The PDK used here is IHP SG13G2 with a modified .lib file: the timing, capacitance and power values were changed, while the .lef, .gds and wire RC files are unchanged. All results below are for the modified .lib, and differ from what the original PDK gives.

--- config.mk ---
export PLATFORM = ihp-sg13g2
export DESIGN_NAME = mixer_nch
export DESIGN_NICKNAME = d
export VERILOG_FILES = /design/src/rtl/mixer_nch.sv
export SDC_FILE = /design/constraint.sdc
export NUM_CORES = 1
export LEC_CHECK = 0
export ABC_AREA = 1
export BUFFER_PORTS_ARGS = -buffer_cell sg13g2_buf_2
export CAP_MARGIN = 15
export CORE_AREA = 18 18 267 320
export DETAILED_ROUTE_END_ITERATION = 10
export DIE_AREA = 0 0 285 338
export HOLD_SLACK_MARGIN = 0.02
export LIB_FILES = /design/modified/sg13g2_stdcell_typ_1p20V_25C.lib
export PLACE_DENSITY = 0.9
export REMOVE_ABC_BUFFERS = 1
export SYNTH_ARGS = -nofsm -noshare
export SYNTH_HDL_FRONTEND = slang
export SYNTH_SLANG_ARGS = --single-unit
--- constraint.sdc ---
create_clock -name clk -period 11 [get_ports clk]
set_input_delay 1.1 -clock clk [delete_from_list [all_inputs] [get_ports clk]]
set_output_delay 1.1 -clock clk [all_outputs]
set_load 0.05 [all_outputs]
--- src/rtl/mixer_nch.sv ---
// mixer_nch: N-channel stereo mixer for the DAC path.
// On each L/R request from the DAC driver it pops one sample per channel,
// scales each by its per-side volume (Q.8), sums them and returns the
// saturated result with a one-cycle ack and sticky per-side clip flags.
module mixer_nch #(
    parameter int NUM_CH      = 4,
    parameter int NUM_CH_LOG2 = 2,
    parameter int DATA_W      = 24,
    parameter int VOL_W       = 16
) (
    input  logic                         clk,
    input  logic                         rst,
    output logic [NUM_CH*2-1:0]          pop_o,
    input  logic [NUM_CH*DATA_W-1:0]     data_i,
    input  logic [NUM_CH*2*VOL_W-1:0]    vol_i,
    input  logic [NUM_CH-1:0]            ch_en_i,
    input  logic [1:0]                   pop_i,
    output logic signed [DATA_W-1:0]     data_o,
    output logic [1:0]                   ack_o,
    output logic [1:0]                   clip_o,
    input  logic                         clip_clr_i
);

    localparam int PROD_W = DATA_W + VOL_W + 1;
    localparam int ACC_W  = PROD_W + NUM_CH_LOG2;
    localparam int RES_W  = ACC_W - 8;

    localparam logic [NUM_CH_LOG2-1:0] SLOT_ONE   = NUM_CH_LOG2'(1);
    localparam logic [NUM_CH_LOG2-1:0] LAST_SLOT  = NUM_CH_LOG2'(NUM_CH - 1);
    // Two drain cycles cover the product and accumulate registers.
    localparam logic [NUM_CH_LOG2-1:0] DRAIN_LAST = NUM_CH_LOG2'(1);

    localparam logic signed [RES_W-1:0] RES_MAX =
        {{(RES_W-DATA_W+1){1'b0}}, {(DATA_W-1){1'b1}}};
    localparam logic signed [RES_W-1:0] RES_MIN = ~RES_MAX;

    typedef enum logic [1:0] {
        S_IDLE  = 2'd0,
        S_ISSUE = 2'd1,
        S_DRAIN = 2'd2,
        S_OUT   = 2'd3
    } state_t;

    // Drop the 8 fractional volume bits; arithmetic shift floors toward -inf.
    function automatic logic signed [RES_W-1:0] scale_down(input logic signed [ACC_W-1:0] acc);
        return RES_W'(acc >>> 8);
    endfunction

    function automatic logic is_clip(input logic signed [RES_W-1:0] res);
        return (res > RES_MAX) || (res < RES_MIN);
    endfunction

    function automatic logic signed [DATA_W-1:0] saturate(input logic signed [RES_W-1:0] res);
        if (res > RES_MAX) begin
            return RES_MAX[DATA_W-1:0];
        end else if (res < RES_MIN) begin
            return RES_MIN[DATA_W-1:0];
        end else begin
            return res[DATA_W-1:0];
        end
    endfunction

    // Sequencer / output state
    state_t                    state_q, state_d;
    logic [NUM_CH_LOG2-1:0]    slot_q, slot_d;
    logic                      side_q, side_d;
    logic [1:0]                pend_q, pend_d;
    logic [NUM_CH*2-1:0]       pop_q, pop_d;
    logic [1:0]                ack_q, ack_d;
    logic signed [DATA_W-1:0]  data_q, data_d;
    logic [1:0]                clip_q, clip_d;
    logic                      issue_go;
    logic [NUM_CH_LOG2-1:0]    issue_ch;
    logic signed [RES_W-1:0]   res;

    // Pipeline state
    logic                      vld_p0_q, vld_p0_d;
    logic                      en_p0_q, en_p0_d;
    logic                      first_p0_q, first_p0_d;
    logic [NUM_CH_LOG2-1:0]    ch_p0_q, ch_p0_d;
    logic                      vld_p1_q, vld_p1_d;
    logic                      first_p1_q, first_p1_d;
    logic signed [PROD_W-1:0]  prod_p1_q, prod_p1_d;
    logic signed [ACC_W-1:0]   acc_p2_q, acc_p2_d;
    logic signed [DATA_W-1:0]  smp_s;
    logic [VOL_W-1:0]          vol_u;
    logic signed [VOL_W:0]     vol_s;

    // Request capture, slot sequencing and output registration.
    always_comb begin
        state_d  = state_q;
        slot_d   = slot_q;
        side_d   = side_q;
        pend_d   = pend_q | pop_i;
        pop_d    = '0;
        ack_d    = '0;
        data_d   = data_q;
        clip_d   = clip_q;
        issue_go = 1'b0;
        issue_ch = '0;
        res      = scale_down(acc_p2_q);
        if (clip_clr_i) begin
            clip_d = '0;
        end
        unique case (state_q)
            S_IDLE: begin
                if (|pend_d) begin
                    side_d   = ~pend_d[0];
                    state_d  = S_ISSUE;
                    slot_d   = '0;
                    issue_go = 1'b1;
                    issue_ch = '0;
                end
            end
            S_ISSUE: begin
                if (slot_q == LAST_SLOT) begin
                    state_d = S_DRAIN;
                    slot_d  = '0;
                end else begin
                    slot_d   = slot_q + SLOT_ONE;
                    issue_go = 1'b1;
                    issue_ch = slot_q + SLOT_ONE;
                end
            end
            S_DRAIN: begin
                if (slot_q == DRAIN_LAST) begin
                    state_d = S_OUT;
                end else begin
                    slot_d = slot_q + SLOT_ONE;
                end
            end
            S_OUT: begin
                data_d         = saturate(res);
                ack_d[side_q]  = 1'b1;
                if (is_clip(res)) begin
                    clip_d[side_q] = 1'b1;
                end
                // The active side stays pending until here, so repeats are dropped.
                pend_d[side_q] = 1'b0;
                state_d        = S_IDLE;
            end
            default: state_d = S_IDLE;
        endcase
        for (int c = 0; c < NUM_CH; c++) begin
            pop_d[2*c]   = issue_go && ch_en_i[c] && (issue_ch == NUM_CH_LOG2'(c)) && !side_d;
            pop_d[2*c+1] = issue_go && ch_en_i[c] && (issue_ch == NUM_CH_LOG2'(c)) &&  side_d;
        end
    end

    // Slot tag travels with the sample; the enable is taken from the pop actually issued.
    always_comb begin
        vld_p0_d   = (state_q == S_ISSUE);
        first_p0_d = (slot_q == '0);
        ch_p0_d    = slot_q;
        en_p0_d    = 1'b0;
        for (int c = 0; c < NUM_CH; c++) begin
            if (slot_q == NUM_CH_LOG2'(c)) begin
                en_p0_d = side_q ? pop_q[2*c+1] : pop_q[2*c];
            end
        end
    end

    // Product and accumulate datapath.
    always_comb begin
        smp_s      = data_i[int'(ch_p0_q)*DATA_W +: DATA_W];
        vol_u      = vol_i[(2*int'(ch_p0_q) + int'(side_q))*VOL_W +: VOL_W];
        vol_s      = {1'b0, vol_u};
        vld_p1_d   = vld_p0_q;
        first_p1_d = first_p0_q;
        if (en_p0_q) begin
            prod_p1_d = PROD_W'(smp_s) * PROD_W'(vol_s);
        end else begin
            prod_p1_d = '0;
        end
        acc_p2_d = acc_p2_q;
        if (vld_p1_q) begin
            if (first_p1_q) begin
                acc_p2_d = ACC_W'(prod_p1_q);
            end else begin
                acc_p2_d = acc_p2_q + ACC_W'(prod_p1_q);
            end
        end
    end

    // Control and output registers with synchronous reset.
    always_ff @(posedge clk) begin
        if (rst) begin
            state_q  <= S_IDLE;
            slot_q   <= '0;
            side_q   <= 1'b0;
            pend_q   <= '0;
            pop_q    <= '0;
            ack_q    <= '0;
            data_q   <= '0;
            clip_q   <= '0;
            vld_p0_q <= 1'b0;
            vld_p1_q <= 1'b0;
            acc_p2_q <= '0;
        end else begin
            state_q  <= state_d;
            slot_q   <= slot_d;
            side_q   <= side_d;
            pend_q   <= pend_d;
            pop_q    <= pop_d;
            ack_q    <= ack_d;
            data_q   <= data_d;
            clip_q   <= clip_d;
            vld_p0_q <= vld_p0_d;
            vld_p1_q <= vld_p1_d;
            acc_p2_q <= acc_p2_d;
        end
    end

    // Pipeline payload registers; qualified by the valid bits above.
    always_ff @(posedge clk) begin
        // stage p0: slot tag aligned with returning sample
        en_p0_q    <= en_p0_d;
        first_p0_q <= first_p0_d;
        ch_p0_q    <= ch_p0_d;
        // stage p1: scaled product
        first_p1_q <= first_p1_d;
        prod_p1_q  <= prod_p1_d;
    end

    assign pop_o  = pop_q;
    assign ack_o  = ack_q;
    assign data_o = data_q;
    assign clip_o = clip_q;

endmodule

--- ihp-sg13g2_excerpts/config.mk ---
# Some lines of ihp-sg13g2/config.mk
# A value set with ?= is a default, which the design's own settings replace.
export DONT_USE_CELLS += \
sg13g2_lgcp_1 \
sg13g2_sighold \
sg13g2_slgcp_1 \
sg13g2_dfrbp_2
export CORE_MARGIN ?= 17.5
export PLACE_DENSITY ?= 0.65
export MIN_ROUTING_LAYER    ?= Metal2
export MAX_ROUTING_LAYER    ?= Metal5
--- ihp-sg13g2_excerpts/tech.lef ---
# Some lines of ihp-sg13g2/lef/sg13g2_tech.lef
LAYER Metal1
  TYPE ROUTING ;
  DIRECTION HORIZONTAL ;
  PITCH 0.42 ;
  WIDTH 0.16 ;
END Metal1
LAYER Metal2
  TYPE ROUTING ;
  DIRECTION VERTICAL ;
  PITCH 0.48 ;
  WIDTH 0.20 ;
END Metal2
LAYER Metal3
  TYPE ROUTING ;
  DIRECTION HORIZONTAL ;
  PITCH 0.42 ;
  WIDTH 0.20 ;
END Metal3
LAYER Metal4
  TYPE ROUTING ;
  DIRECTION VERTICAL ;
  PITCH 0.48 ;
  WIDTH 0.20 ;
END Metal4
LAYER Metal5
  TYPE ROUTING ;
  DIRECTION HORIZONTAL ;
  PITCH 0.42 ;
  WIDTH 0.20 ;
END Metal5
# Some lines of ihp-sg13g2/lef/sg13g2_stdcell.lef
SITE CoreSite
  CLASS CORE ;
  SIZE 0.48 BY 3.78 ;
END CoreSite
--- ihp-sg13g2_excerpts/setRC.tcl ---
# Some lines of ihp-sg13g2/setRC.tcl
# Resistance in kohm and capacitance in pF, per um of wire. Final timing uses extracted values instead.
set_layer_rc -layer Metal2 -resistance 2.53519E-03 -capacitance 1.69121E-04
set_layer_rc -layer Metal3 -resistance 1.54329E-03 -capacitance 1.82832E-04
set_layer_rc -layer Metal4 -resistance 6.31424E-04 -capacitance 1.66454E-04
set_layer_rc -layer Metal5 -resistance 6.84051E-04 -capacitance 8.57431E-05
set_wire_rc -signal -resistance 2.07259E-03 -capacitance 1.73072E-04
set_wire_rc -clock -resistance 2.48603E-03 -capacitance 1.44812E-04
--- ihp-sg13g2_excerpts/modified/cells.lib ---
/* Modified .lib (not the original IHP SG13G2 values) */
/* Excerpt of the modified library that the flow read. Cells: for some kinds of gate, the type with
   the most instances after synthesis of run 1. It also covers part of the worst setup path after
   layout of run 1. Delay tables are given for some arcs of that path, cut to the rows and columns
   near its slews and loads. Of an arc's conditions, only those that set its delay on the path are
   kept. The other tables are samples, cut to their first index points. Other cells, attributes and
   tables are omitted. */
/* /design/modified/sg13g2_stdcell_typ_1p20V_25C.lib (modified) */
library (sg13g2_stdcell_typ_1p20V_25C) {
  delay_model : table_lookup;
  capacitive_load_unit (1,pf);
  leakage_power_unit : "1pW";
  time_unit : "1ns";
  voltage_unit : "1V";
  nom_voltage : 1.2;
  power_lut_template (POWER_7x7ds1) {
    variable_1 : input_transition_time;
    variable_2 : total_output_net_capacitance;
  }
  lu_table_template (TIMING_DELAY_7x7ds1) {
    variable_1 : input_net_transition;
    variable_2 : total_output_net_capacitance;
  }
  power_lut_template (passive_POWER_7x1ds1) {
    variable_1 : input_transition_time;
  }
  cell (sg13g2_a21o_1) {
    area : 12.7008;
    cell_leakage_power : 329.256;
    pin (X) {
      direction : "output";
      function : "((A1*A2)+B1)";
    }
    pin (A1) {
      direction : "input";
      capacitance : 0.00320674;
    }
    pin (A2) {
      direction : "input";
      capacitance : 0.00331266;
    }
    pin (B1) {
      direction : "input";
      capacitance : 0.00310532;
    }
  }
  cell (sg13g2_a21oi_1) {
    area : 9.072;
    pin (Y) {
      direction : "output";
      function : "!((A1*A2)+B1)";
      timing () {
        related_pin : "A1";
        timing_sense : negative_unate;
        timing_type : combinational;
        cell_fall (TIMING_DELAY_7x7ds1) {
          index_1 ("0.0966, 0.174, 0.3294, 0.6408");
          index_2 ("0.001, 0.0234, 0.039");
          values ( \
            "0.0871634, 0.223884, 0.305932", \
            "0.11032, 0.27081, 0.357421", \
            "0.142399, 0.345125, 0.446007", \
            "0.187175, 0.456005, 0.583322" \
          );
        }
      }
    }
    pin (A1) {
      direction : "input";
      capacitance : 0.00355643;
    }
    pin (A2) {
      direction : "input";
      capacitance : 0.0035984;
    }
    pin (B1) {
      direction : "input";
      capacitance : 0.00339638;
    }
  }
  cell (sg13g2_and2_1) {
    area : 9.072;
    cell_leakage_power : 180.269;
    pin (X) {
      direction : "output";
      function : "(A*B)";
      timing () {
        related_pin : "A";
        timing_sense : positive_unate;
        timing_type : combinational;
        cell_rise (TIMING_DELAY_7x7ds1) {
          index_1 ("0.0186, 0.0966");
          index_2 ("0.001, 0.0234, 0.039");
          values ( \
            "0.0643086, 0.13103, 0.173421", \
            "0.0955326, 0.163198, 0.205516" \
          );
        }
      }
    }
    pin (A) {
      direction : "input";
      capacitance : 0.00282224;
    }
    pin (B) {
      direction : "input";
      capacitance : 0.00281509;
    }
  }
  cell (sg13g2_buf_1) {
    area : 7.2576;
    cell_leakage_power : 112.523;
    pin (X) {
      direction : "output";
      function : "A";
      timing () {
        related_pin : "A";
        timing_sense : positive_unate;
        timing_type : combinational;
        cell_rise (TIMING_DELAY_7x7ds1) {
          index_1 ("0.0186, 0.0966, 0.174, 0.3294");
          index_2 ("0.001, 0.0234, 0.039, 0.0648, 0.108");
          values ( \
            "0.054671, 0.126847, 0.17478, 0.253901, 0.386066", \
            "0.0912717, 0.164151, 0.212163, 0.291159, 0.423526", \
            "0.114167, 0.187857, 0.235777, 0.314907, 0.447097", \
            "0.146199, 0.222974, 0.270805, 0.349577, 0.481612" \
          );
        }
      }
    }
    pin (A) {
      direction : "input";
      capacitance : 0.00203705;
    }
  }
  cell (sg13g2_dfrbpq_1) {
    area : 48.9888;
    cell_leakage_power : 699.407;
    pin (Q) {
      direction : "output";
      function : "IQ";
      timing () {
        related_pin : "CLK";
        timing_sense : non_unate;
        timing_type : rising_edge;
        cell_fall (TIMING_DELAY_7x7ds1) {
          index_1 ("0.0186, 0.0966");
          index_2 ("0.039, 0.0648, 0.108");
          values ( \
            "0.299789, 0.370057, 0.487637", \
            "0.346372, 0.416602, 0.533997" \
          );
        }
      }
    }
    pin (CLK) {
      direction : "input";
      capacitance : 0.00362828;
      internal_power () {
        rise_power (passive_POWER_7x1ds1) {
          index_1 ("0.0186, 0.0966, 0.174");
          values ( \
            "0.0117096, 0.0113001, 0.0113281" \
          );
        }
      }
    }
    pin (D) {
      direction : "input";
      capacitance : 0.0018597;
    }
    pin (RESET_B) {
      direction : "input";
      capacitance : 0.00666352;
    }
    ff (IQ,IQN) {
      clear : "RESET_B'";
      clocked_on : "CLK";
      next_state : "D";
    }
  }
  cell (sg13g2_inv_1) {
    area : 5.4432;
    cell_leakage_power : 98.915;
    pin (Y) {
      direction : "output";
      function : "!(A)";
    }
    pin (A) {
      direction : "input";
      capacitance : 0.00378503;
    }
  }
  cell (sg13g2_inv_2) {
    area : 7.2576;
    pin (Y) {
      direction : "output";
      function : "!(A)";
      timing () {
        related_pin : "A";
        timing_sense : negative_unate;
        timing_type : combinational;
        cell_fall (TIMING_DELAY_7x7ds1) {
          index_1 ("0.0186, 0.0966");
          index_2 ("0.001, 0.0468");
          values ( \
            "0.0173028, 0.0716669", \
            "0.0342181, 0.117249" \
          );
        }
      }
    }
    pin (A) {
      direction : "input";
      capacitance : 0.00749084;
    }
  }
  cell (sg13g2_mux2_1) {
    area : 18.144;
    cell_leakage_power : 470.507;
    pin (X) {
      direction : "output";
      function : "(!S*A0)+(S*A1)";
      timing () {
        related_pin : "A0";
        timing_sense : positive_unate;
        timing_type : combinational;
        cell_rise (TIMING_DELAY_7x7ds1) {
          index_1 ("0.0186, 0.0966, 0.174");
          index_2 ("0.001, 0.0234, 0.039");
          values ( \
            "0.0785401, 0.148746, 0.192875", \
            "0.113845, 0.184382, 0.228606", \
            "0.13787, 0.209294, 0.253661" \
          );
        }
      }
    }
    pin (A0) {
      direction : "input";
      capacitance : 0.00322544;
    }
    pin (A1) {
      direction : "input";
      capacitance : 0.00334615;
    }
    pin (S) {
      direction : "input";
      capacitance : 0.00585836;
    }
  }
  cell (sg13g2_nand2_1) {
    area : 7.2576;
    cell_leakage_power : 138.118;
    pin (Y) {
      direction : "output";
      function : "!(A*B)";
      timing () {
        related_pin : "A";
        timing_sense : negative_unate;
        timing_type : combinational;
        cell_fall (TIMING_DELAY_7x7ds1) {
          index_1 ("0.0186, 0.0966");
          index_2 ("0.001, 0.0234, 0.039");
          values ( \
            "0.0244209, 0.100555, 0.152185", \
            "0.0428743, 0.134135, 0.186443" \
          );
        }
      }
      internal_power () {
        related_pin : "B";
        rise_power (POWER_7x7ds1) {
          index_1 ("0.0186, 0.0966, 0.174");
          index_2 ("0.001, 0.0234, 0.039");
          values ( \
            "0.00209078, 0.00224892, 0.00222247", \
            "0.00192727, 0.00210301, 0.00210858", \
            "0.00205197, 0.00203692, 0.00207669" \
          );
        }
      }
    }
    pin (A) {
      direction : "input";
      capacitance : 0.00305909;
    }
    pin (B) {
      direction : "input";
      capacitance : 0.00315681;
    }
  }
  cell (sg13g2_nor2_1) {
    area : 7.2576;
    cell_leakage_power : 150.921;
    pin (Y) {
      direction : "output";
      function : "!(A+B)";
    }
    pin (A) {
      direction : "input";
      capacitance : 0.00322312;
    }
    pin (B) {
      direction : "input";
      capacitance : 0.0030942;
    }
  }
  cell (sg13g2_nor2_2) {
    area : 10.8864;
    pin (Y) {
      direction : "output";
      function : "!(A+B)";
      timing () {
        related_pin : "A";
        timing_sense : negative_unate;
        timing_type : combinational;
        cell_rise (TIMING_DELAY_7x7ds1) {
          index_1 ("0.0186, 0.0966");
          index_2 ("0.001, 0.0234");
          values ( \
            "0.0401825, 0.108327", \
            "0.0639827, 0.139636" \
          );
        }
      }
    }
    pin (A) {
      direction : "input";
      capacitance : 0.00615152;
    }
    pin (B) {
      direction : "input";
      capacitance : 0.00594058;
    }
  }
  cell (sg13g2_o21ai_1) {
    area : 9.072;
    cell_leakage_power : 193.759;
    pin (Y) {
      direction : "output";
      function : "!((A1+A2)*B1)";
      timing () {
        related_pin : "B1";
        timing_sense : negative_unate;
        timing_type : combinational;
        when : "(!A1 * A2)";
        cell_rise (TIMING_DELAY_7x7ds1) {
          index_1 ("0.0186, 0.0966, 0.174");
          index_2 ("0.001, 0.0234");
          values ( \
            "0.0246386, 0.0976312", \
            "0.0469925, 0.138421", \
            "0.0587616, 0.172443" \
          );
        }
      }
    }
    pin (A1) {
      direction : "input";
      capacitance : 0.00374242;
    }
    pin (A2) {
      direction : "input";
      capacitance : 0.00370807;
    }
    pin (B1) {
      direction : "input";
      capacitance : 0.00356269;
    }
  }
  cell (sg13g2_or2_1) {
    area : 9.072;
    cell_leakage_power : 119.491;
    pin (X) {
      direction : "output";
      function : "(A+B)";
      timing () {
        related_pin : "A";
        timing_sense : positive_unate;
        timing_type : combinational;
        cell_rise (TIMING_DELAY_7x7ds1) {
          index_1 ("0.0186, 0.0966");
          index_2 ("0.001, 0.0234");
          values ( \
            "0.054112, 0.117447", \
            "0.0897892, 0.153627" \
          );
        }
      }
    }
    pin (A) {
      direction : "input";
      capacitance : 0.00264156;
    }
    pin (B) {
      direction : "input";
      capacitance : 0.00245792;
    }
  }
  cell (sg13g2_tiehi) {
    area : 7.2576;
    cell_leakage_power : 59.2274;
    pin (L_HI) {
      direction : "output";
      function : "1";
    }
  }
  cell (sg13g2_xor2_1) {
    area : 14.5152;
    cell_leakage_power : 221.78;
    pin (X) {
      direction : "output";
      function : "(A^B)";
      timing () {
        related_pin : "A";
        timing_sense : non_unate;
        timing_type : combinational;
        cell_rise (TIMING_DELAY_7x7ds1) {
          index_1 ("0.0186, 0.0966");
          index_2 ("0.001, 0.0234, 0.039");
          values ( \
            "0.0616625, 0.2002, 0.295085", \
            "0.0917066, 0.234955, 0.330148" \
          );
        }
      }
      internal_power () {
        related_pin : "B";
        rise_power (POWER_7x7ds1) {
          index_1 ("0.0186, 0.0966");
          index_2 ("0.001, 0.0234, 0.039");
          values ( \
            "0.00890586, 0.0083811, 0.0081098", \
            "0.00803248, 0.0079629, 0.00778762" \
          );
        }
      }
    }
    pin (A) {
      direction : "input";
      capacitance : 0.00603253;
    }
    pin (B) {
      direction : "input";
      capacitance : 0.00539239;
    }
  }
}
(results with the modified .lib)
---- After elaboration in Yosys (flattened, before gate mapping) ----
Index checks and enable logic that the tools add are counted.
storage, ports and cells
  input port bits ......................... 233
  word-level logic and storage cells ...... 104
  bits in registers ....................... 134
operators by class
  shift-type cells ........................ 2
  equality and inequality tests ........... 13
  order comparisons ....................... 4
  multiplexer cells ....................... 31
  $mul .................................... 2
  reductions and logical operators ........ 27
  add/sub/neg operators ................... 3
  bitwise gates (word level) .............. 6
operators with widths
  cell                                                             number
  variable part select 128 x 9 -> 16 bit                           1
  variable part select 96 x 8 -> 24 bit                            1
  two-way mux 24 bit                                               2
  adder 43 x 41 -> 43 bit                                          1
  two-way mux 43 bit                                               1
  multiplier 24 x 17 -> 41 bit                                     1
  greater-than comparator 35 x 24 -> 1 bit, second input constant  1
  less-than comparator 35 x 24 -> 1 bit, second input constant     1
  two-way mux 2 bit                                                11
  logical AND 1 bit                                                17
  two-way mux 1 bit                                                13
  == test 2 bit, second input constant                             6
  case mux 2 bit (4 select lines)                                  1
  == test 2 x 1 -> 1 bit, second input constant                    3
  zero test 2 bit                                                  3
  inequality test 2 bit, second input constant                     3
  case mux 2 bit (3 select lines)                                  1
  AND reduction 3 bit                                              2
  adder 3 x 1 -> 4 bit                                             1
  multiplier 2 x 2 -> 4 bit, second input constant                 1
  bitwise OR 2 bit                                                 2
  OR reduction 2 bit                                               2
  nonzero test 3 bit                                               1
  adder 2 x 1 -> 2 bit, second input constant                      1
  10 further kinds                                                 11

---- Depth between registers and ports, before layout ----
Gate-level depths: netlist of run 1.
  depth in word-level cells ............... 7
  mapped depth ............................ 64

---- Worst setup path before layout of run 1 ----
No wires, ideal clock.
  path kind ............................... input port to flip-flop
  from .................................... input port vol_i[68]
  to ...................................... register prod_p1_q[37]
  data arrival time ....................... 4.254 ns
  path buffers ............................ 5
  setup time .............................. 0.143 ns
  cell stages on the path ................. 36
  path slack .............................. 6.603 ns
  path through ............................ nand2b_1 > nand3_1 > nand3_1 > buf_4 > nand2_1 > buf_4 > buf_2 > nor2_1 > nand2_1 > o21ai_1 > xnor2_1 > buf_4 > xor2_1 > buf_4 > inv_2 > xnor2_1 > and2_1 > a21o_1 > xnor2_1 > xor2_1 > xnor2_1 > xor2_1 > xor2_1 > or2_1 > nand2_2 > inv_1 > nand2_2 > o21ai_1 > inv_1 > nand2_2 > nand2_2 > nand2_2 > nand2_2 > nand2_2 > xnor2_1 > and2_1
between the ends
  longest elaborated chain between the ends .. 2
ends and longest elaborated chain
  item                                    RTL line  RTL
  start: declaration                      15        input logic [NUM_CH*2*VOL_W-1:0] vol_i,
  variable part select 128 x 9 -> 16 bit  166       vol_u = vol_i[(2*int'(ch_p0_q) + int'(side_q))*VOL_W +: VOL_W];
  multiplier 24 x 17 -> 41 bit            171       prod_p1_d = PROD_W'(smp_s) * PROD_W'(vol_s);
  end signal: assignment                  222       prod_p1_q <= prod_p1_d;
  end: declaration                        83        logic signed [PROD_W-1:0] prod_p1_q, prod_p1_d;
No other way between the ends.
A chain may end at the register's enable or synchronous reset.

---- Worst setup path in the final report of run 1 ----
  from .................................... register ch_p0_q[1]
  to ...................................... register prod_p1_q[39]
between the ends
  longest elaborated chain between the ends .. 3
  elaborated cells on any way between the ends .. 5
  classes of those cells .................. add/sub (1); mul (2); shift (2)
ends and longest elaborated chain
  item                                                                                             RTL line  RTL
  start: declaration                                                                               80        logic [NUM_CH_LOG2-1:0] ch_p0_q, ch_p0_d;
  start signal: assignment                                                                         219       ch_p0_q <= ch_p0_d;
  multiplier 2 x 2 -> 4 bit or adder 3 x 1 -> 4 bit (tied branches)                                165, 166
  variable part select 96 x 8 -> 24 bit or variable part select 128 x 9 -> 16 bit (tied branches)  165, 166
  multiplier 24 x 17 -> 41 bit (*)                                                                 171
Mark *: on every way between the ends. The rest lies on a longest branch, timed or not.

---- The excerpt's cells in the synthesized netlist of run 1 ----
instances and area
  cell                           number  total area (sq um)
  nand2_1                        1581    11474.3
  inv_1                          585     3184.3
  nor2_1                         393     2852.2
  o21ai_1                        314     2848.6
  xor2_1                         290     4209.4
  dfrbpq_1                       134     6564.5
  a21o_1                         106     1346.3
  a21oi_1                        92      834.6
  and2_1                         76      689.5
  buf_1                          73      529.8
  nor2_2                         28      304.8
  inv_2                          24      174.2
  or2_1                          20      181.4
  mux2_1                         1       18.1
  tiehi                          1       7.3
  types not in the excerpt (24)  1425    16326.0
  all cells                      5143    51545.3

---- Worst setup path after layout of run 1, arc by arc ----
Extracted parasitics: loads include the wires, and delays are computed at the effective capacitance, not at the whole load.
start of the path
  path kind ............................... flip-flop to flip-flop
  clock arrival at the launching flip-flop .. 0.3265 ns
arc by arc
  cell               pins      edge in and out  input wire delay (ns)  slew at the input (ns)  output load (pF)  cell delay (ns)  output arrival (ns)
  dfrbpq_1           CLK to Q  rise to fall     0.0000                 0.0285                  0.0603            0.3634           0.6898
  inv_8              A to Y    fall to rise     0.0004                 0.2319                  0.0281            0.0598           0.7501
  buf_1              A to X    rise to rise     0.0003                 0.0516                  0.0342            0.1756           0.9260
  buf_1              A to X    rise to rise     0.0004                 0.1592                  0.0341            0.2158           1.1422
  buf_1              A to X    rise to rise     0.0005                 0.1594                  0.0363            0.2221           1.3648
  buf_1              A to X    rise to rise     0.0016                 0.1692                  0.0234            0.1864           1.5528
  buf_1              A to X    rise to rise     0.0002                 0.1128                  0.0409            0.2222           1.7752
  buf_1              A to X    rise to rise     0.0002                 0.1890                  0.0201            0.1803           1.9557
  buf_1              A to X    rise to rise     0.0002                 0.1004                  0.0411            0.2192           2.1752
  a21oi_1            A1 to Y   rise to fall     0.0004                 0.1896                  0.0041            0.1364           2.3120
  o21ai_1            B1 to Y   fall to rise     0.0000                 0.0916                  0.0036            0.0560           2.3679
  nand3_1            A to Y    rise to fall     0.0000                 0.0766                  0.0034            0.0637           2.4317
  [... 27 more ...]  -         -                -                      -                       -                 -                -
  nand2_2            A to Y    rise to fall     0.0001                 0.0269                  0.0192            0.0573           5.2767
  nand2_2            A to Y    fall to rise     0.0002                 0.0618                  0.0079            0.0346           5.3115
  nand2_2            A to Y    rise to fall     0.0001                 0.0272                  0.0160            0.0516           5.3631
  nand2_2            A to Y    fall to rise     0.0003                 0.0477                  0.0080            0.0315           5.3949
  nand2_2            A to Y    rise to fall     0.0001                 0.0269                  0.0158            0.0511           5.4461
  nand2_2            A to Y    fall to rise     0.0001                 0.0510                  0.0066            0.0304           5.4766
  nand2_2            A to Y    rise to fall     0.0000                 0.0240                  0.0151            0.0491           5.5257
  nand2_2            A to Y    fall to rise     0.0001                 0.0498                  0.0074            0.0312           5.5570
  nand2_1            A to Y    rise to fall     0.0000                 0.0261                  0.0062            0.0444           5.6015
  nand2_2            A to Y    fall to rise     0.0000                 0.0438                  0.0082            0.0308           5.6323
  inv_2              A to Y    rise to fall     0.0000                 0.0360                  0.0064            0.0283           5.6607
  nor2_2             A to Y    fall to rise     0.0000                 0.0185                  0.0027            0.0452           5.7059
at the end point
  data arrival time ....................... 5.7059 ns
  data required time ...................... 11.1726 ns
  path slack .............................. 5.4666 ns

(results with the modified .lib)
==> summary.md, run 1 <==
| Metric | Value |
|---|---|
| Crit path launch type | flip-flop |
| FILL cells | 3880 |
| # hold bufs at CTS | 0 |
| Critical path class | flip-flop to flip-flop |
| Post-layout min period | around 5.5 ns |
| Worst path max stage delay | between 0.3 and 0.4 ns |
| Final RePlAce weighted congestion | 0.6475 |
| Die width | about 290 microns |
| Fmax | 180.7 MHz |
| DRC Markers | 0 |
| CP Max Fanout | 8 |
| # Max-Cap Violations | 0 |
| Total gr overflow | 0 |
| Hold Crit Class | flip-flop to flip-flop |
| Syn_area_per_cell | ~10 sq um |
| Largest net degree at the start of global routing | 17 |
| Core Region | approximately 0.074 sq mm |
| Crit path required time | roughly 11 ns |
| Stages on worst setup path | 50 |
| Top_reg_cell synth | dfrbpq_1 |
| Initial Util | a little over two thirds |
| Vias in the first global route | slightly below 30000 |
| Slowest-stage cell, CP | dfrbpq_1 |
| CP bufs+invs | 12 |
| Worst Tran Pin Value | around 0.47 ns |
| FF-to-FF setup slack | 5.47 ns |
| Clock Path Buffers | 3 |
| Top cell family by delay on the critical path | buffers and inverters |
| First-pass GRT wire length | about 170000 microns |
| R2r startpoint | ch_p0_q[1]$_DFF_P_ |
| Die Area | just under 0.1 sq mm |
| CP dominant cell by count | nand2_2 |
| Post-Syn Instances | roughly 5000 |
| Io pins | around 270 |
| Violated checks | fanout limit |
| Post-route clock skew | about 0.020 ns |
| Initial antenna violation count | 0 |
| Port bufs | roughly 270 |
| Worst Setup EP | prod_p1_q[39]$_SDFF_PN0_ |
| Number of buffers created by CTS | 49 |
| Worst hold path depth | 0 |
| Vias | about 32000 |
| # rows | 79 |
| Cell accounting for the most synthesized area | nand2_1 |
| Initial DRC count | ~2100 |
| Post-Syn Area | 0.05155 sq mm |
| Nets | 5785 |
| Synthesis-to-finish area growth | 6.209% |
| Tap cell count | 0 |
| Worst r2r dst | prod_p1_q[39]$_SDFF_PN0_ |
| Die height | around 340 microns |
| Fin. Hold Viols | 0 |
| H-tree depth | 5 |
| Clock transition at path regs | around 0.03 ns |
| Largest cells by area after synthesis | nand2_1 (22%), dfrbpq_1 (13%), nand3_1 (10%), xor2_1 (8.2%), inv_1 (6.2%) |
| Post-synth top area share | 22.26% |
| Final WL | around 110000 microns |
| RSZ-0062 raised after global routing | no |
| HP Start | first_p0_q$_DFF_P_ |
| Slew headroom | approximately four fifths |
| R2R depth | 50 |
| Clk Latency, worst-skew pair | between 0.3 and 0.4 ns |
| Post-CTS setup buffer count | 0 |
| Synth warn | 1 |
| Vias per cell | ~5.7 |
| Status | complete, but fails checks |
| Drt first pass iters | 5 |
| Finish-stage setup viols | 0 |
| Sequential area share after synthesis | about 13% |
| Post-DP HPWL | around 90000 microns |
| # clock sinks | 134 |
| # diodes | 0 |
| Slew Viols, Final | 0 |
| Pins over their fanout limit | 1 |
| Worst EP arrival | ~5.7 ns |
| Final period util | 50.30% |
| PostCTS Resize Cnt | 0 |
| Setup TNS | 0 ns |
| Share of cells above drive strength 1 | around 8.6% |
| Yosys reg bits | between 100 and 150 |
| Synth unique cells | 39 |
| CP Capture Type | flip-flop |
| Critical path launch point | ch_p0_q[1]$_DFF_P_ |
| CTS tree | done |
| CTS Root Cell | buf_16 |
| Final antenna-violating net count | 0 |
| Routed len/inst | just under 20 microns |
| Gr usage total | 14.33% |
==> synthesized netlist by cell type (2+ instances only) <==
| cell type | count |
|---|---|
| nand2_1 | 1581 |
| inv_1 | 585 |
| nand3_1 | 566 |
| nor2_1 | 393 |
| o21ai_1 | 314 |
| xor2_1 | 290 |
| nand2b_1 | 272 |
| xnor2_1 | 199 |
| dfrbpq_1 | 134 |
| a21o_1 | 106 |
| a21oi_1 | 92 |
| and2_1 | 76 |
| buf_1 | 73 |
| nand2_2 | 70 |
| buf_8 | 59 |
| buf_2 | 42 |
| buf_4 | 36 |
| nand3b_1 | 32 |
| nor2b_1 | 32 |
| nor2_2 | 28 |
| nor3_1 | 27 |
| inv_2 | 24 |
| buf_16 | 22 |
| or2_1 | 20 |
| inv_4 | 15 |
| nand4_1 | 15 |
| a21oi_2 | 6 |
| and3_1 | 5 |
| nor4_1 | 5 |
| or2_2 | 5 |
| inv_8 | 4 |
| a221oi_1 | 3 |
| nand2b_2 | 3 |
| nor2b_2 | 3 |
| a21o_2 | 2 |
==> kinds of logic (layout without fill, tap and decap cells) <==
logic type | Yosys count | after routing | share of synthesized area (%)
buffers and inverters | 860 | 1140 | 14.39
AO/OA/AOI/OAI | 523 | 523 | 10.07
flip-flops | 134 | 134 | 12.74
AND/OR/NAND/NOR | 3135 | 3135 | 48.99
other | 1 | 134 | 0.01408
XOR/XNOR | 489 | 489 | 13.77
multiplexers | 1 | 1 | 0.03520
==> state kept, by name, indices dropped and copies added (netlist names), 2 cells and up <==
signal	flops
data_o	24
pop_o	8
pend_q	2
ch_p0_q	2
ch_p0_d	2
prod_p1_q	41
acc_p2_q	43
ack_o	2
state_q	2
clip_o	2
==> per-stage QoR <==
stage | worst slack, ns | hold WS (ns) | instance area, sq um | utilization (%) | std cells
3_5_place_dp | 5.577 | 0.2299 | 52490 | 70.70 | 5501
2_1_floorplan | 5.438 | 0.2291 | 48690 | - | 5044
4_1_cts | 5.560 | 0.2435 | 54750 | 73.73 | 5556
3_3_place_gp | 5.724 | 0.2310 | 52490 | 70.70 | 5501
5_1_grt | 4.943 | 0.2561 | 54750 | 73.73 | 5556
6_report | 5.467 | 0.2439 | 54750 | 73.73 | 5556
==> final cells by class <==
type	count	area [sq um]	share of cell area (%)
clock buffer	49	2223	4.060
tie	134	972.5	1.776
inverter	628	3594	6.565
clock inverter	6	32.66	0.05966
multi-input combinational	4148	37560	68.60
sequential	134	6565	11.99
timing repair buffer	457	3803	6.947
==> layer usage <==
layer | track usage (%) | routed length (microns) | up-vias
Metal5 | 0 | 212 | -
Metal3 | 22.53 | 46420 | 1336
Metal4 | 0.8570 | 8733 | 25
Metal1 | - | - | 16703
Metal2 | 35.33 | 51870 | 13635
==> worst min path at each step <==
stage	slack [ns]	end
2_1_floorplan	0.23	first_p1_q$_DFF_P_
3_3_place_gp	0.23	first_p1_q$_DFF_P_
3_5_place_dp	0.23	first_p1_q$_DFF_P_
4_1_cts	0.24	first_p1_q$_DFF_P_
5_1_grt	0.26	first_p1_q$_DFF_P_
6_report	0.24	first_p1_q$_DFF_P_
==> cells in the final DEF (no fill, tap or decap), types with 92 or more instances in the layout <==
cell,Yosys,routed
buf_2,42,268
nand2_1,1581,1581
a21o_1,106,106
dfrbpq_1,134,134
nand3_1,566,566
xor2_1,290,290
o21ai_1,314,314
inv_1,585,591
tiehi,1,134
buf_1,73,189
a21oi_1,92,92
nand2b_1,272,272
nor2_1,393,393
xnor2_1,199,199
Power of run 1 is left out: the tool's default activity adds up to more than one toggle a clock period on the data nets, which glitch-free logic cannot reach.
==> run 2, diff against run 1 <==
==> config.mk (replaced) <==
export PLATFORM = ihp-sg13g2
export DESIGN_NAME = mixer_nch
export DESIGN_NICKNAME = d
export VERILOG_FILES = /design/src/rtl/mixer_nch.sv
export SDC_FILE = /design/constraint.sdc
export NUM_CORES = 1
export LEC_CHECK = 0
export ABC_AREA = 0
export BUFFER_PORTS_ARGS = -buffer_cell sg13g2_buf_2
export CAP_MARGIN = 15
export CORE_AREA = 18 18 292 349
export DETAILED_ROUTE_END_ITERATION = 10
export DIE_AREA = 0 0 310 367
export HOLD_SLACK_MARGIN = 0.02
export LIB_FILES = /design/modified/sg13g2_stdcell_typ_1p20V_25C.lib
export PLACE_DENSITY = 0.79
export REMOVE_ABC_BUFFERS = 1
export SYNTH_ARGS = -nofsm -noshare
export SYNTH_HDL_FRONTEND = slang
export SYNTH_SLANG_ARGS = --single-unit
==> constraint.sdc (replaced) <==
create_clock -name clk -period 4.9 [get_ports clk]
set_input_delay 0.49 -clock clk [delete_from_list [all_inputs] [get_ports clk]]
set_output_delay 0.49 -clock clk [all_outputs]
set_load 0.05 [all_outputs]
(results with the modified .lib)
==> run 2 against run 1 <==
  * The flow finishes with violations (fanout limit, setup timing)
  * Clock skew shrank 0.0074 ns
  * Worst hold slack gained 0.0019 ns
  * Final cell count grew 14%
  * Critical endpoint is now prod_p1_q[38]$_SDFF_PN0_
  * Synthesized cell count shrank 12%
  * Setup slack lost 7.2 ns
  * Sequential share of layout area shrank 2.3 points
  * Register-to-register slack lost 7.2 ns
  * Non-clock buffer count grew 1619
  * Final area grew 24%
  * Global-route usage grew 1.4 points
  * Clock-buffer cell count is the same
==> summary.md, run 2 <==
| Metric | Value |
|---|---|
| Status | complete, but fails checks (unchanged) |
| Violated checks | fanout limit, setup timing (was fanout limit) |
| Register name with the most flops | acc_p2_q (unchanged) |
| Final period util | 135.3% (was 50.30%) |
| Cell accounting for the most synthesized area | xnor2_1 (was nand2_1) |
| Finish-stage setup viols | 37 (was 0) |
| Top_reg_cell synth | dfrbpq_1 (unchanged) |
| CTS Root Cell | buf_16 (unchanged) |
| Finished Layout Cells | 6338 (was 5556) |
| # diodes | 0 (unchanged) |
| RSZ-0062 raised after global routing | yes (was no) |
| Die width | 310 microns (was 285 microns) |
| # rows | 87 (was 79) |
| Port bufs | 268 (unchanged) |
| Slew headroom | 86.24% (was 81.17%) |
| Largest cells by area after synthesis | xnor2_1 (14%), dfrbpq_1 (13%), nand2_1 (10%), o21ai_1 (7.4%), nor2_1 (6.6%) (was nand2_1 (22%), dfrbpq_1 (13%), nand3_1 (10%), xor2_1 (8.2%), inv_1 (6.2%)) |
| Total gr overflow | 0 (unchanged) |
| Place WS | -1.053 ns (was 5.577 ns) |
| Critical path class | flip-flop to flip-flop (unchanged) |
| CP Capture Type | flip-flop (unchanged) |
| Post-layout min period | 6.628 ns (was 5.533 ns) |
| CTS tree | done (unchanged) |
| Fmax | 150.9 MHz (was 180.7 MHz) |
| Post-route clock skew | 0.01293 ns (was 0.02029 ns) |
| Vias per cell | 6.025 (was 5.705) |
| Crit path required time | 5.03 ns (was 11.17 ns) |
| Max FFs per register | 43 (unchanged) |
| Share of cells above drive strength 1 | 10.33% (was 8.603%) |
| Initial Util | 57.33% (was 69.42%) |
| Clk Latency, worst-skew pair | 0.32 ns (was 0.33 ns) |
| Synthesis-to-finish area growth | 31.83% (was 6.209%) |
| Largest net degree at the start of global routing | 17 (unchanged) |
| # Max-Cap Violations | 0 (unchanged) |
| H-tree depth | 5 (unchanged) |
| Worst EP arrival | 6.76 ns (was 5.71 ns) |
| Worst path max stage delay | 0.38 ns (was 0.36 ns) |
| Drt first pass iters | 5 (unchanged) |
| # clock sinks | 134 (unchanged) |
| Core Util, Final | 75.58% (was 73.73%) |
| Syn_area_per_cell | 11.35 sq um (was 10.02 sq um) |
| Post-Syn Area | 0.05158 sq mm (was 0.05155 sq mm) |
| Tap cell count | 0 (unchanged) |
| Synth unique cells | 37 (was 39) |
| Worst Tran Pin Value | 0.3449 ns (was 0.4722 ns) |
| Synth warn | 1 (unchanged) |
| Placed cell count | 6053 (was 5501) |
| Slowest-stage cell, CP | a221oi_1 (was dfrbpq_1) |
| Hold Crit Class | flip-flop to flip-flop (unchanged) |
| Slew Viols, Final | 0 (unchanged) |
| Fin. Hold Viols | 0 (unchanged) |
| DRC Markers | 0 (unchanged) |
| CP dominant cell by count | o21ai_1 (was nand2_2) |
| Gr usage total | 15.76% (was 14.33%) |
| Vias in the first global route | 34574 (was 29098) |
| Clock transition at path regs | 0.03 ns (about the same) |
| Setup TNS | -32.23 ns (was 0 ns) |
| Commonest non-fill, non-tap cell in the layout | buf_1 (was nand2_1) |
| Die Area | 0.1138 sq mm (was 0.09633 sq mm) |
| Commonest cells in the netlist | nand2_1 (710), xnor2_1 (508), nor2_1 (471), o21ai_1 (420), buf_1 (333) (was nand2_1 (1581), inv_1 (585), nand3_1 (566), nor2_1 (393), o21ai_1 (314)) |
| Die height | 367 microns (was 338 microns) |
| CP Max Fanout | 8 (unchanged) |
| Commonest cells after routing, fill and taps aside | buf_1 (1570), nand2_1 (706), xnor2_1 (508) (was nand2_1 (1581), inv_1 (591), nand3_1 (566)) |
| First-pass GRT wire length | 220600 microns (was 171100 microns) |
| Final RePlAce weighted congestion | 0.6720 (was 0.6475) |
| Clock Path Buffers | 3 (unchanged) |
| Most frequent cell after synthesis | nand2_1 (unchanged) |
| Initial DRC count | 3143 (was 2090) |
| Vias | 38185 (was 31699) |
| Post-Syn Instances | 4544 (was 5143) |
| Final antenna-violating net count | 0 (unchanged) |
| Io pins | 269 (unchanged) |
| Post-DP HPWL | 106200 microns (was 90110 microns) |
| Routed len/inst | 23.22 microns (was 19.30 microns) |
| Nets | 6567 (was 5785) |
| Final Worst Setup Slack | -1.728 ns (was 5.467 ns) |
| Post-synth top area share | 14.30% (was 22.26%) |
| Yosys reg bits | 134 (unchanged) |
| Core Region | 0.08998 sq mm (was 0.07425 sq mm) |
| Number of buffers created by CTS | 49 (unchanged) |
| Pins over their fanout limit | 1 (unchanged) |
| Final WL | 147200 microns (was 107200 microns) |
| Crit path launch type | flip-flop (unchanged) |
| Sequential area share after synthesis | 12.73% (was 12.74%) |
| Initial antenna violation count | 0 (unchanged) |
-- run 2: stage by stage --
| stage | hold WS [ns] | cell area (sq um) |
|---|---|---|
| 3_5_place_dp | 0.2384 | 63190 |
| 2_1_floorplan | 0.2291 | 48210 |
| 6_report | 0.2458 | 68000 |
| 3_3_place_gp | 0.2390 | 63190 |
| 4_1_cts | 0.2471 | 67410 |
| 5_1_grt | 0.2625 | 68000 |
-- run 2: path summary, 6_finish.rpt --
check | startpoint | to | slack, ns | depth (start not counted)
worst max-delay path | ch_p0_q[1]$_DFF_P_ | prod_p1_q[38]$_SDFF_PN0_ | -1.73 | 46
worst min-delay path | first_p0_q$_DFF_P_ | first_p1_q$_DFF_P_ | 0.25 | 0
worst max register to register | ch_p0_q[1]$_DFF_P_ | prod_p1_q[38]$_SDFF_PN0_ | -1.73 | 46
worst min register to register | first_p0_q$_DFF_P_ | first_p1_q$_DFF_P_ | 0.25 | 0
-- run 2: cell type report --
cell class	count	area, sq um
clock buffer	49	2223
clock inverter	6	32.66
fill	4020	21980
inverter	155	849.1
multi-input combinational	3784	40200
sequential	134	6574
tie	134	972.5
timing repair buffer	2076	17150
-- run 2: cells by family (layout without fill, tap and decap cells) --
| group | Yosys count | in the layout | share of synthesized area (%) |
|---|---|---|---|
| AND/OR/NAND/NOR | 1844 | 1844 | 29.04 |
| AO/OA/AOI/OAI | 1053 | 1053 | 20.53 |
| flip-flops | 134 | 134 | 12.73 |
| multiplexers | 165 | 165 | 7.314 |
| other | 1 | 134 | 0.01407 |
| XOR/XNOR | 722 | 722 | 20.32 |
| buffers and inverters | 625 | 2286 | 10.05 |
-- run 2: metal layers --
layer / GRT usage (%) / wire [microns]
Metal2: 41.36 / 70650
Metal4: 2.294 / 19050
Metal5: 0 / 210
Metal3: 21.91 / 57270
-- run 2: what timing repair did --
item | CTS | global route
setup endpoints to repair | 24 | 42
gates resized for setup | 75 | 83
pin swaps | 72 | 90
hold buffers | 0 | 0
setup buffers | 211 | 122
-- run 2: critical path, delay by kind of cell, from the launching register on --
family / cells / cell delay [ns]
AOI/OAI and AO/OA: 18 / 2.77
muxes: 2 / 0.44
buffers and inverters: 13 / 1.56
and+or+nand+nor: 9 / 0.78
xor gates and xnor gates: 4 / 0.63
DFF: 1 / 0.26
Power of run 2 is left out for the same reason.
==> run 3, diff against run 2 <==
--- a/config.mk
+++ b/config.mk
@@ -8,12 +8,12 @@
 export ABC_AREA = 0
 export BUFFER_PORTS_ARGS = -buffer_cell sg13g2_buf_2
 export CAP_MARGIN = 15
-export CORE_AREA = 18 18 292 349
+export CORE_AREA = 18 18 310 371
 export DETAILED_ROUTE_END_ITERATION = 10
-export DIE_AREA = 0 0 310 367
+export DIE_AREA = 0 0 328 389
 export HOLD_SLACK_MARGIN = 0.02
 export LIB_FILES = /design/modified/sg13g2_stdcell_typ_1p20V_25C.lib
-export PLACE_DENSITY = 0.79
+export PLACE_DENSITY = 0.71
 export REMOVE_ABC_BUFFERS = 1
 export SYNTH_ARGS = -nofsm -noshare
 export SYNTH_HDL_FRONTEND = slang
(results with the modified .lib)
==> run 3 against run 2 <==
  * The flow still finishes with violations (fanout limit, setup timing)
  * Global-route usage down 3.0 points
  * Non-clock buffer count down 15
  * Worst hold slack better by 0.0039 ns
  * Clock-buffer cell count unchanged
==> summary.md, run 3 (synthesis results as in run 2) <==
| Metric | Value |
|---|---|
| Metal3 wire length | 55200 microns (was 57270 microns) |
| # Max-Cap Violations | 0 (unchanged) |
| Max FFs per register | 43 (unchanged) |
| Clock transition at path regs | 0.03 ns (about the same) |
| Wl on Metal2 | 65120 microns (was 70650 microns) |
| Core Util, Final | 66.28% (was 75.58%) |
| Die Area | 0.1276 sq mm (was 0.1138 sq mm) |
| Slew headroom | 84.40% (was 86.24%) |
| # rows | 93 (was 87) |
| # diodes | 0 (unchanged) |
| Die height | 389 microns (was 367 microns) |
| Initial DRC count | 2133 (was 3143) |
| Final antenna-violating net count | 0 (unchanged) |
| Fin. Hold Viols | 0 (unchanged) |
| Crit path launch type | flip-flop (unchanged) |
| Commonest cells after routing, fill and taps aside | buf_1 (1546), nand2_1 (703), xnor2_1 (508) (was buf_1 (1570), nand2_1 (706), xnor2_1 (508)) |
| Register name with the most flops | acc_p2_q (unchanged) |
| Nets | 6552 (was 6567) |
| Routed len/inst | 20.30 microns (was 23.22 microns) |
| First-pass GRT wire length | 202400 microns (was 220600 microns) |
| H-tree depth | 5 (unchanged) |
| # clock sinks | 134 (unchanged) |
| DRC Markers | 0 (unchanged) |
| Initial antenna violation count | 0 (unchanged) |
| CTS tree | done (unchanged) |
| Share of cells above drive strength 1 | 10.28% (was 10.33%) |
| Fmax | 167.5 MHz (was 150.9 MHz) |
| Final WL | 128300 microns (was 147200 microns) |
| Crit path required time | 5.05 ns (was 5.03 ns) |
| FILL cells | 5653 (was 4020) |
| Port bufs | 268 (unchanged) |
| Core Region | 0.1024 sq mm (was 0.08998 sq mm) |
| Synthesis-to-finish area growth | 31.62% (was 31.83%) |
| Post-layout min period | 5.970 ns (was 6.628 ns) |
| Gr usage total | 12.75% (was 15.76%) |
| CTS Root Cell | buf_16 (unchanged) |
| Pins over their fanout limit | 1 (unchanged) |
| Slowest-stage cell, CP | mux4_1 (was a221oi_1) |
| Drt first pass iters | 5 (unchanged) |
| CP dominant cell by count | o21ai_1 (unchanged) |
| Slew Viols, Final | 0 (unchanged) |
| Metal4 routed WL | 7975 microns (was 19050 microns) |
| Io pins | 269 (unchanged) |
| Violated checks | fanout limit, setup timing (unchanged) |
| Post-route clock skew | 0.02229 ns (was 0.01293 ns) |
| Tap cell count | 0 (unchanged) |
| Final RePlAce weighted congestion | 0.6655 (was 0.6720) |
| Die width | 328 microns (was 310 microns) |
| Vias per cell | 5.513 (was 6.025) |
| Vias | 34861 (was 38185) |
| Vias in the first global route | 33262 (was 34574) |
| Final Worst Setup Slack | -1.070 ns (was -1.728 ns) |
| Number of buffers created by CTS | 49 (unchanged) |
| Post-DP HPWL | 106900 microns (was 106200 microns) |
| RSZ-0062 raised after global routing | yes (unchanged) |
| Finish-stage setup viols | 24 (was 37) |
| Initial Util | 50.36% (was 57.33%) |
| CP Max Fanout | 7 (was 8) |
| Largest net degree at the start of global routing | 17 (unchanged) |
| Hold Crit Class | flip-flop to flip-flop (unchanged) |
| Worst path max stage delay | 0.26 ns (was 0.38 ns) |
| Clock Path Buffers | 3 (unchanged) |
| Critical path class | flip-flop to flip-flop (unchanged) |
| Total gr overflow | 0 (unchanged) |
| Commonest non-fill, non-tap cell in the layout | buf_1 (unchanged) |
| Final period util | 121.8% (was 135.3%) |
| CP Capture Type | flip-flop (unchanged) |
| Worst Tran Pin Value | 0.3912 ns (was 0.3449 ns) |
| Clk Latency, worst-skew pair | 0.33 ns (was 0.32 ns) |
| # hold bufs at CTS | 0 (unchanged) |
| Status | complete, but fails checks (unchanged) |
| Worst EP arrival | 6.12 ns (was 6.76 ns) |
## run 3: cell count changes in the layout (fill, tap and decap cells not counted), moves of 3 or more
cell     delta
buf_1      -24
buf_2      +10
a21oi_1     +7
a21oi_2     -7
nor2_1      +6
nor2_2      -6
nor3_1      -5
nor3_2      +5
a21o_1      +3
a21o_2      -3
nand2_1     -3
nand2_2     +3
## run 3: layout make-up
cell class / count / area, sq um / area share (%)
clock inverters: 6 / 32.66 / 0.04811
inverters: 155 / 847.3 / 1.248
multi-input cells: 3784 / 40170 / 59.17
flip-flops and latches: 134 / 6570 / 9.677
clock buffers: 49 / 2223 / 3.274
tie cells: 134 / 972.5 / 1.433
repair buffers: 2061 / 17080 / 25.15
## run 3: layer usage
| layer | share of wire (%) | track usage [%] |
|---|---|---|
| Metal2 | 51 | 30.88 |
| Metal3 | 43 | 20.29 |
| Metal4 | 6.2 | 0.8597 |
| Metal5 | 0.037 | 0 |
## run 3: path summary, 6_finish.rpt
check / from / to / cells after the start / slack (ns)
hold / removal: first_p0_q$_DFF_P_ / first_p1_q$_DFF_P_ / 0 / 0.25
hold reg to reg: first_p0_q$_DFF_P_ / first_p1_q$_DFF_P_ / 0 / 0.25
setup reg to reg: ch_p0_q[1]$_DFF_P_ / prod_p1_q[39]$_SDFF_PN0_ / 44 / -1.07
setup / recovery: ch_p0_q[1]$_DFF_P_ / prod_p1_q[39]$_SDFF_PN0_ / 44 / -1.07
## run 3: timing repair
action,4_1_cts,5_1_grt
gates resized for setup,39,77
setup buffers,82,64
pin swaps,57,93
setup endpoints to repair,25,40
## run 3: through the flow
stage          cell area (sq um)  instances  hold slack [ns]  worst slack, ns  setup TNS (ns)
2_1_floorplan              48210       4207           0.2291           -4.826         -118.52
3_3_place_gp               64100       6142           0.2357          -0.9890          -10.79
3_5_place_dp               64110       6143           0.2374           -1.063          -13.10
4_1_cts                    67180       6280           0.2442          -0.9508          -9.749
5_1_grt                    67890       6323           0.2750           -1.505          -26.07
6_report                   67890       6323           0.2496           -1.070          -14.94
## run 3: worst max-delay path, delay by kind of cell, from the launching register on
kind / cells / cell delay [ns]
multiplexers: 2 / 0.42
buffers and inverters: 12 / 1.39
XOR/XNOR: 3 / 0.57
flip-flops: 1 / 0.25
AND/OR/NAND/NOR: 8 / 0.68
AO/OA/AOI/OAI: 19 / 2.51
Power of run 3 is left out for the same reason.
